==> src/rtl/latch_mon_pkg.sv <==
// Shared types and constants for the latch edge monitor.
// Holds the debounce FSM state encoding and the debounce counter width.
package latch_mon_pkg;

  localparam int DB_W = 4;

  typedef enum logic [1:0] {
    LOW    = 2'd0,
    PEND_H = 2'd1,
    HIGH   = 2'd2,
    PEND_L = 2'd3
  } state_e;

endpackage

==> src/rtl/sync_2ff.sv <==
// Single-bit two-flop synchronizer for an asynchronous input.
// Used here for the latch output and intended for reuse on other async inputs.
module sync_2ff (
  input  logic clk,
  input  logic reset,
  input  logic d,
  output logic q
);

  logic r_meta;

  // NOTE: non-blocking assignments let both flops sample on the same edge, so
  // d really takes two clocks to reach q; blocking here would collapse the chain.
  always_ff @(posedge clk or posedge reset) begin
    if (reset) begin
      r_meta <= 1'b0;
      q      <= 1'b0;
    end else begin
      r_meta <= d;
      q      <= r_meta;
    end
  end

endmodule

==> src/rtl/latch_edge_monitor.sv <==
// Synchronizes and debounces a D-latch output, emitting rise/fall strobes and
// keeping saturating event counters with a sticky overflow flag.
module latch_edge_monitor
  import latch_mon_pkg::*;
#(
  parameter int CNT_WIDTH = 8,
  parameter int DEBOUNCE  = 3
) (
  input  logic                 clk,
  input  logic                 reset,
  input  logic                 q_in,
  input  logic                 clear,
  output logic                 level,
  output logic                 rise_pulse,
  output logic                 fall_pulse,
  output logic [CNT_WIDTH-1:0] rise_count,
  output logic [CNT_WIDTH-1:0] fall_count,
  output logic                 overflow
);

  localparam logic [DB_W-1:0] DB_LAST   = DB_W'(DEBOUNCE - 1);
  localparam bit              SKIP_PEND = (DEBOUNCE == 1);

  logic            w_s;
  logic            w_rise;
  logic            w_fall;
  state_e          r_state;
  logic [DB_W-1:0] r_db_cnt;

  sync_2ff u_sync (
    .clk   (clk),
    .reset (reset),
    .d     (q_in),
    .q     (w_s)
  );

  // An event fires on the sample that completes DEBOUNCE consecutive disagreeing
  // samples; with DEBOUNCE=1 that is the very first one seen from a settled state.
  always_comb begin
    w_rise = 1'b0;
    w_fall = 1'b0;
    case (r_state)
      LOW:    w_rise = w_s && SKIP_PEND;
      PEND_H: w_rise = w_s && (r_db_cnt == DB_LAST);
      HIGH:   w_fall = !w_s && SKIP_PEND;
      PEND_L: w_fall = !w_s && (r_db_cnt == DB_LAST);
      default: ;
    endcase
  end

  always_ff @(posedge clk or posedge reset) begin
    if (reset) begin
      r_state    <= LOW;
      r_db_cnt   <= '0;
      level      <= 1'b0;
      rise_pulse <= 1'b0;
      fall_pulse <= 1'b0;
    end else begin
      rise_pulse <= w_rise;
      fall_pulse <= w_fall;
      case (r_state)
        LOW: begin
          if (w_rise) begin
            r_state <= HIGH;
            level   <= 1'b1;
          end else if (w_s) begin
            r_state  <= PEND_H;
            r_db_cnt <= DB_W'(1);
          end
        end
        PEND_H: begin
          if (!w_s) begin
            r_state  <= LOW;
            r_db_cnt <= '0;
          end else if (w_rise) begin
            r_state  <= HIGH;
            level    <= 1'b1;
            r_db_cnt <= '0;
          end else begin
            r_db_cnt <= r_db_cnt + DB_W'(1);
          end
        end
        HIGH: begin
          if (w_fall) begin
            r_state <= LOW;
            level   <= 1'b0;
          end else if (!w_s) begin
            r_state  <= PEND_L;
            r_db_cnt <= DB_W'(1);
          end
        end
        PEND_L: begin
          if (w_s) begin
            r_state  <= HIGH;
            r_db_cnt <= '0;
          end else if (w_fall) begin
            r_state  <= LOW;
            level    <= 1'b0;
            r_db_cnt <= '0;
          end else begin
            r_db_cnt <= r_db_cnt + DB_W'(1);
          end
        end
        default: r_state <= LOW;
      endcase
    end
  end

  // Clear takes priority over a coincident event, which is then dropped.
  always_ff @(posedge clk or posedge reset) begin
    if (reset) begin
      rise_count <= '0;
      fall_count <= '0;
      overflow   <= 1'b0;
    end else if (clear) begin
      rise_count <= '0;
      fall_count <= '0;
      overflow   <= 1'b0;
    end else begin
      if (w_rise) begin
        if (&rise_count) overflow <= 1'b1;
        else             rise_count <= rise_count + CNT_WIDTH'(1);
      end
      if (w_fall) begin
        if (&fall_count) overflow <= 1'b1;
        else             fall_count <= fall_count + CNT_WIDTH'(1);
      end
    end
  end

endmodule

==> config.mk <==
export PLATFORM = ihp-sg13g2
export DESIGN_NAME = latch_edge_monitor
export DESIGN_NICKNAME = d
export VERILOG_FILES = /design/src/rtl/latch_mon_pkg.sv /design/src/rtl/sync_2ff.sv /design/src/rtl/latch_edge_monitor.sv
export SDC_FILE = /design/constraint.sdc
export NUM_CORES = 1
export LEC_CHECK = 0
export BUFFER_PORTS_ARGS = -buffer_cell sg13g2_buf_2
export CAP_MARGIN = 20
export CORE_ASPECT_RATIO = 1.1
export CORE_MARGIN = 25
export CORE_UTILIZATION = 55
export DETAILED_ROUTE_END_ITERATION = 10
export GPL_TIMING_DRIVEN = 0
export PLACE_DENSITY_LB_ADDON = 0.12
export SYNTH_ARGS = -nofsm -noshare
export SYNTH_HDL_FRONTEND = slang
export SYNTH_HIERARCHICAL = 1
export SYNTH_SLANG_ARGS = --single-unit
==> constraint.sdc <==
create_clock -name clk -period 1.95 [get_ports clk]
set_clock_uncertainty 0.2 [all_clocks]
set_input_delay 0.2925 -clock clk [delete_from_list [all_inputs] [get_ports clk]]
set_output_delay 0.2925 -clock clk [all_outputs]
set_load 0.01 [all_outputs]
# Yosys cells after proc, flatten, opt, wreduce, memory -nomap -nowiden
# Cells that the tools add are included.
# totals
reg_bits	28
input_bits	4
out_inout_bits	20
# op_classes
n_addsub	3
n_eq_ne	16
muxes	36
n_reduce_logical	13
# ops
operator	n
$mux 8	6
$mux 4	8
$add 8x1->8 const B	2
$mux 2	8
$pmux 4 s4	1
$reduce_and 8->1	2
$ne 2x2->1 const B	6
$mux 1	11
$pmux 2 s4	1
$reduce_and 4->1	2
$ne 3x2->1 const B	2
$ne 3x3->1 const B	2
$reduce_and 2->1	3
$add 4x1->4 const B	1
$eq 2x2->1 const B	2
$eq 4x2->1 const B	1
$ne 2x1->1 const B	2
$pmux 1 s4	1
$reduce_bool 2->1	2
$eq 2x1->1 const B	1
$logic_and 1x1->1	2
$logic_not 2->1	1
$logic_not 1->1	1

# Logic depth before layout (Yosys ltp)
# Gate-level depths: netlist of run 1.
# logic_depth
word_depth	7
ltp_mapped	5
mapped_depth_nobuf	5

# By module
# Netlist of run 1, hierarchy kept.
# modules_own_cells
module	instances	cells_per_inst	area_each_um2	seq_area_each_um2
latch_edge_monitor	1	143	2440.3	1273.7
sync_2ff	1	3	105.2	98.0

# Worst setup path after synthesis of run 1
# Ideal clock, no wire load.
# synth_timing
kind	reg2reg
start	register r_state[0]
end	register rise_count[5]
setup_time_ps	122
arrival_time_ps	1018
required_time_ps	1628
slack_ps	610
stages_incl_launch_ff	6
period_less_slack_ps	1340
cell_sequence	dfrbpq_1 > nor2b_2 > nand4_1 > inv_4 > and4_1 > mux2_1
# synth_via
elab_chain_cells	4
# synth_rtl
item	line	source
start, declared	latch_edge_monitor.sv:27	state_e r_state;
start signal, assigned	latch_edge_monitor.sv:53	r_state <= LOW;
start signal, assigned	latch_edge_monitor.sv:64	r_state <= HIGH;
start signal, assigned	latch_edge_monitor.sv:67	r_state <= PEND_H;
$eq 2x1->1	latch_edge_monitor.sv:42	case (r_state)
$mux 1	latch_edge_monitor.sv:42	
via w_rise	latch_edge_monitor.sv:25	logic w_rise;
$reduce_bool 2->1 (no source line)	-	
$reduce_and 2->1 (no source line)	-	
end signal, assigned	latch_edge_monitor.sv:122	else rise_count <= rise_count + CNT_WIDTH'(1);
end, declared	latch_edge_monitor.sv:16	output logic [CNT_WIDTH-1:0] rise_count,
# The timed path passes the listed nets, and every way through them passes these cells.
# A chain may end at the register's enable or synchronous reset.

# Worst setup path in the final report of run 1
# layout_timing
start	register r_state[0]
end	register rise_count[3]
# layout_via
elab_chain_cells	4
# layout_rtl
item	line
$eq 2x1->1	latch_edge_monitor.sv:42
$mux 1	latch_edge_monitor.sv:42
$reduce_bool 2->1 (no source line)	-
$reduce_and 2->1 (no source line)	-
# Every way passes these cells.

==> impl_metrics.toml, run 1 <==
[layout]
multi_input_area_mm2 = 0.001067
syn2layout_area_growth_pct = 12.26
antenna_cells = 0
register_area_mm2 = 0.001372
drive_gt1_share_pct = 18.78
final_nets = 187
fill_cells = 213

[floorplanning]
fp.dieH_um = 121.4
start_util_pct = 58.17
rows = 18
nWellTaps = 0
dieWidth_um = 114.9
core-area_mm2 = 0.004376
die_area_mm2 = 0.01394
ios = 24

[drt]
dr_total_vias = 1110
ant_nets = 0
drc = 0
totalWireLength_um = 4283
vias_per_cell = 6.133
avgRoutedWirePerCell_um = 23.66
first_iter_violations = 114
first_pass_iters = 4

[critical_path]
cp_slowest_stage_delay_ns = 0.36
r2r_setup_slack_ns = 0.41
critPathArrivalTime_ns = 1.43
crit_family = "simple AND/OR/NAND/NOR gates"
crit_required_ns = 1.85
cp-end-kind = "flop"
critical_path.cell_chain = "nor2b_2 > nand4_1 > nor4_1 > mux2_1"
cp_slowest_cell = "nand4_1"
path_class = "reg -> reg"
cp_max_fo = 7
cp-start-kind = "flop"
cp_num_buf_inv = 0

[timing]
setup_viol = 0
hold_viol_final = 0
fmax_mhz = 650.8
min_period_ns = 1.536
drv_slew = 0
drv_fanout = 0
relSlewSlack_pct = 84.22
worst_slew_pin_slew_ns = 0.3957
rsz0062_at_grt = "false"
period_share_pct = 78.79
fin_tns_setup_ns = 0
worst_slack_ns = 0.4135

[synthesis]
ys_seq_elements = 28
synth_area_mm2 = 0.002546
yosysWarnings = 4
synth.top_cell.area_share_pct = 53.89
yosys.cell_types.count = 29
yosys.area.top_type = "dfrbpq_1"
seq_area_frac_synth_pct = 53.89
syn_area_per_cell_um2 = 17.44
syn-num-nets = 150
ys_top_cells_by_area = "dfrbpq_1 (54%), mux2_1 (6.4%), nor2b_1 (3.9%)"
synth_cells = 146

[grt]
grt_pass1_vias = 1112
grt_use_total_pct = 4.571
grt_max_degree = 9
grt_pass1_wl_um = 6919
antenna_found_initial = 0
overflow = 0

[clocking]
insertion_delay_ns = 0.21
cts_tree = "done"
hold_buffers = 1
cts_setup_buffers = 0
clock_sinks = 28
cts_buffers = 5
cts_buffer_depth = 2
clock-root-buffer = "buf_2"
htreeDepth = 2
cts.reportedPaths.clkPinSlew_ns = 0.07
cts_resized = 0

[hold_path]
hold_path.class = "reg -> reg"

[run_status]
status = "finished clean"

[placed_design]
portBuffers = 22
pre_cts_ws_ns = 0.4529
place_congestion = 0.4847
dp_hpwl_um = 3369

[job]
max_cap_viol_count = 0

[pwr]
p_per_area_mw_per_mm2 = 434.3
ir_worst_vdd_mv = 6.531
p_leak_nw = 109.6
where the power goes:
part / switching, mW / total, mW / internal (mW)
Sequential: 0.0510 / 0.904 / 0.853
Combinational: 0.0939 / 0.179 / 0.0849
Clock: 0.107 / 0.158 / 0.0516
state kept, by name (all words and copies together), names as in the netlist:
signal	flops
fall_count	8
fall_pulse	1
level	1
overflow	1
r_db_cnt	4
r_state	2
rise_count	8
rise_pulse	1
u_sync/q	1
u_sync/r_meta	1
placed cells by master (no fill, tap or decap), drive strengths merged, types with 2 or more instances in the layout:
cell type | synthesis | layout
a21o | 3 | 3
a21oi | 10 | 10
and2 | 4 | 4
and4 | 3 | 3
buf | 4 | 38
dfrbpq | 28 | 28
inv | 13 | 13
mux2 | 9 | 9
nand2 | 7 | 7
nand2b | 3 | 3
nand3 | 5 | 5
nand3b | 2 | 2
nand4 | 6 | 6
nor2 | 14 | 14
nor2b | 12 | 12
nor3 | 8 | 8
nor4 | 5 | 5
o21ai | 4 | 4
logic make-up (layout without fill, tap and decap cells):
logic type	count (synthesis)	in the layout	share of synthesized area, %
AO/OA/AOI/OAI	18	18	6.912
buffers and inverters	17	52	4.205
XOR/XNOR	2	2	1.140
flip-flops	28	28	53.89
multiplexers	9	9	6.415
AND/OR/NAND/NOR	72	72	27.44
metal layers:
metal | wire length (um) | global-route usage, % | vias up | part of all wire, %
Metal3 | 1820 | 6.967 | 21 | 42
Metal5 | 0 | 0 | - | 0
Metal2 | 2388 | 11.87 | 492 | 56
Metal4 | 74 | 0 | 0 | 1.7
Metal1 | - | - | 597 | -
cell type report:
class,instances,area share [%]
timing repair buffer,30,9.333
buffer,4,1.016
clock buffer,5,1.587
multi-input combinational,101,37.33
sequential,28,48.00
inverter,13,2.730
through the flow:
stage | power [mW] | util [%] | cell area [um2] | instances | hold WS (ns)
after CTS | 1.244 | 65.30 | 2858 | 181 | 0.01244
after global placement | 1.082 | 62.73 | 2745 | 168 | -0.01057
after detailed placement | 1.094 | 63.89 | 2796 | 175 | -0.007621
after global routing | 1.291 | 65.30 | 2858 | 181 | 0.01584
final | 1.241 | 65.30 | 2858 | 181 | 0.008857
after floorplan | 1.042 | - | 2546 | 146 | -0.01642
worst reg2reg max path, delay by kind of cell, from the launching register on:
kind	cells	stage delay [ns]
DFF	1	0.27
muxes	1	0.21
and+or+nand+nor	3	0.76
synthesized netlist by cell type:
cell type / instances
xnor2_1: 1
nor3_1: 8
nand2_1: 7
nor2b_2: 1
nand3_1: 5
dfrbpq_1: 28
or2_1: 1
o21ai_1: 4
nor2_1: 13
a21o_1: 3
xor2_1: 1
nand3b_1: 2
inv_4: 1
nand2b_1: 3
nor4_1: 3
nor2b_1: 11
or4_1: 1
inv_1: 11
and2_1: 4
nand4_1: 6
buf_1: 4
nor2_2: 1
a22oi_1: 1
and4_1: 3
mux2_1: 9
inv_2: 1
nor4_2: 2
or3_2: 1
a21oi_1: 10
path summary, 6_finish.rpt:
kind,to,startpoint,cells past startpoint
min in group asynchronous,u_sync/q,reset,2
min reg2reg,u_sync/q,u_sync/r_meta,0
min,u_sync/q,u_sync/r_meta,0
max,rise_count[3],r_state[0],4
max in group asynchronous,fall_count[4],reset,4
max reg2reg,rise_count[3],r_state[0],4
Power figures use the tool's default switching activity.
==> inputs of run 2 (changes only) <==
--- a/config.mk
+++ b/config.mk
@@ -9,7 +9,7 @@
 export CAP_MARGIN = 20
 export CORE_ASPECT_RATIO = 1.1
 export CORE_MARGIN = 25
-export CORE_UTILIZATION = 55
+export CORE_UTILIZATION = 50
 export DETAILED_ROUTE_END_ITERATION = 10
 export GPL_TIMING_DRIVEN = 0
 export PLACE_DENSITY_LB_ADDON = 0.12
==> constraint.sdc (replaced) <==
create_clock -name clk -period 1.4 [get_ports clk]
set_clock_uncertainty 0.2 [all_clocks]
set_input_delay 0.21 -clock clk [delete_from_list [all_inputs] [get_ports clk]]
set_output_delay 0.21 -clock clk [all_outputs]
set_load 0.01 [all_outputs]
==> run 2 against run 1 <==
Effect of this change: the flow now finishes with violations (hold timing); combinational power is 44% higher; worst hold slack got worse by 0.0091 ns; non-clock buffer count rose by 9; cell count up 5.0%; fmax rose by 15%; die area up 5.7%; global-route usage hardly changed; routed wire length increased by 6.5%; flip-flop and latch count is the same; via count grew 3.7%; largest power group unchanged.
==> impl_metrics.toml, run 2 (synthesized netlist as in run 1, its figures left out) <==
[floorplanning]
rows = 19
ios = 24
start_util_pct = 52.74
die_area_mm2 = 0.01473
nWellTaps = 0
fp.dieH_um = 124.8
dieWidth_um = 118.0
core-area_mm2 = 0.004826

[placed_design]
dp_hpwl_um = 3482
pre_cts_ws_ns = -0.09863
portBuffers = 22
place_area_mm2 = 0.002796
place_congestion = 0.5001
dp_cells = 175

[clocking]
insertion_delay_ns = 0.20
cts_buffers = 5
cts_buffer_depth = 2
cts_tree = "done"
clock_sinks = 28
htreeDepth = 2
cts.reportedPaths.clkPinSlew_ns = 0.05
clock-root-buffer = "buf_4"

[drt]
totalWireLength_um = 4563
vias_per_cell = 6.058
ant_nets = 0
dr_wl_metal3_um = 1993
drc = 0
wl_metal2_um = 2518
wl_metal4_um = 51
avgRoutedWirePerCell_um = 24.02
dr_total_vias = 1151
first_pass_iters = 4
first_iter_violations = 45

[run_status]
violations = "hold timing"
status = "finished with violations"

[timing]
fmax_mhz = 749.4
fin_tns_setup_ns = 0
drv_fanout = 0
worst_slew_pin_slew_ns = 0.2601
worst_slack_ns = 0.06564
drv_slew = 0
hold_slack_ns = -0.0002120
relSlewSlack_pct = 89.63
period_share_pct = 95.31
hold_viol_final = 1
setup_viol = 0
rsz0062_at_grt = "false"
min_period_ns = 1.334

[critical_path]
path_class = "reg -> reg"
cp_max_fo = 6
reg2reg_from = "r_db_cnt[2]"
r2r_cells = 5
cp_slowest_cell = "dfrbpq_2"
cp_slowest_stage_delay_ns = 0.22
crit_required_ns = 1.29
r2r_end = "fall_count[4]"
critical_path.cell_chain = "or2_1 > or4_1 > buf_4 > nor4_2 > mux2_1"
cp-start-kind = "flop"
critPathArrivalTime_ns = 1.22
cp-end-kind = "flop"
r2r_setup_slack_ns = 0.07

[grt]
grt_max_degree = 9
grt_use_total_pct = 4.574
overflow = 0
antenna_found_initial = 0
grt_pass1_wl_um = 7444
grt_pass1_vias = 1174

[layout]
top_regs = "fall_count (8), rise_count (8), r_db_cnt (4)"
final_cell_area_mm2 = 0.002990
syn2layout_area_growth_pct = 17.46
fill_cells = 261
antenna_cells = 0
drive_gt1_share_pct = 21.05
final_common_cell = "dfrbpq_1"
fin_util_pct = 61.95
mostFrequentLayoutCells = "dfrbpq_1 (26), buf_2 (22), buf_1 (18)"
fin_cells = 190
final_nets = 196

[pwr]
p_leak_nw = 127.5
p_per_area_mw_per_mm2 = 611.6
power_mw = 1.829
ir_worst_vdd_mv = 3.764

[hold_path]
min_to = "u_sync/q"
hold_path_depth = 0
hold_path.class = "reg -> reg"
min-delay-start = "u_sync/r_meta"

[job]
max_cap_viol_count = 0
## run 2: area by class of cell
| cell class | count | area, um2 | area share [%] |
|---|---|---|---|
| Multi-Input combinational cell | 101 | 1089 | 36.41 |
| Sequential cell | 28 | 1375 | 46.00 |
| Buffer | 3 | 21.77 | 0.7282 |
| Clock buffer | 5 | 72.58 | 2.427 |
| Timing Repair Buffer | 40 | 353.8 | 11.83 |
| Inverter | 13 | 78.02 | 2.609 |
## run 2: routing by layer
layer | GRT usage, % | part of all wire (%) | up-vias
Metal1 | - | - | 625
Metal2 | 11.62 | 55 | 514
Metal3 | 7.178 | 44 | 12
Metal4 | 0 | 1.1 | 0
Metal5 | 0 | 0 | -
## run 2: what timing repair did
action                                  4_1_cts  5_1_grt
pin swaps                                     2        2
endpoints found under the setup margin       11       11
hold buffers                                  1        0
hold endpoints to repair                      1        0
resized for setup                             1        3
setup buffers                                 3        7
## run 2: worst max-delay path, delay by kind of cell, from the launching register on
kind,cells,cell delay [ns]
DFF,1,0.22
buffers and inverters,1,0.10
muxes,1,0.19
and+or+nand+nor,3,0.51
## run 2: worst max-delay path by stage
| stage | cells past startpoint | from | to |
|---|---|---|---|
| 2_1_floorplan | 5 | r_state[0] | rise_count[5] |
| 3_3_place_gp | 5 | r_state[0] | rise_count[5] |
| 3_5_place_dp | 5 | r_state[0] | rise_count[5] |
| 4_1_cts | 4 | r_db_cnt[1] | fall_count[6] |
| 5_1_grt | 6 | r_db_cnt[0] | overflow |
| 6_report | 5 | r_db_cnt[2] | fall_count[4] |
## run 2: report_power, final
part / switching [mW] / total [mW] / internal, mW
Clock: 0.169 / 0.301 / 0.132
Sequential: 0.0705 / 1.27 / 1.20
Combinational: 0.132 / 0.258 / 0.126
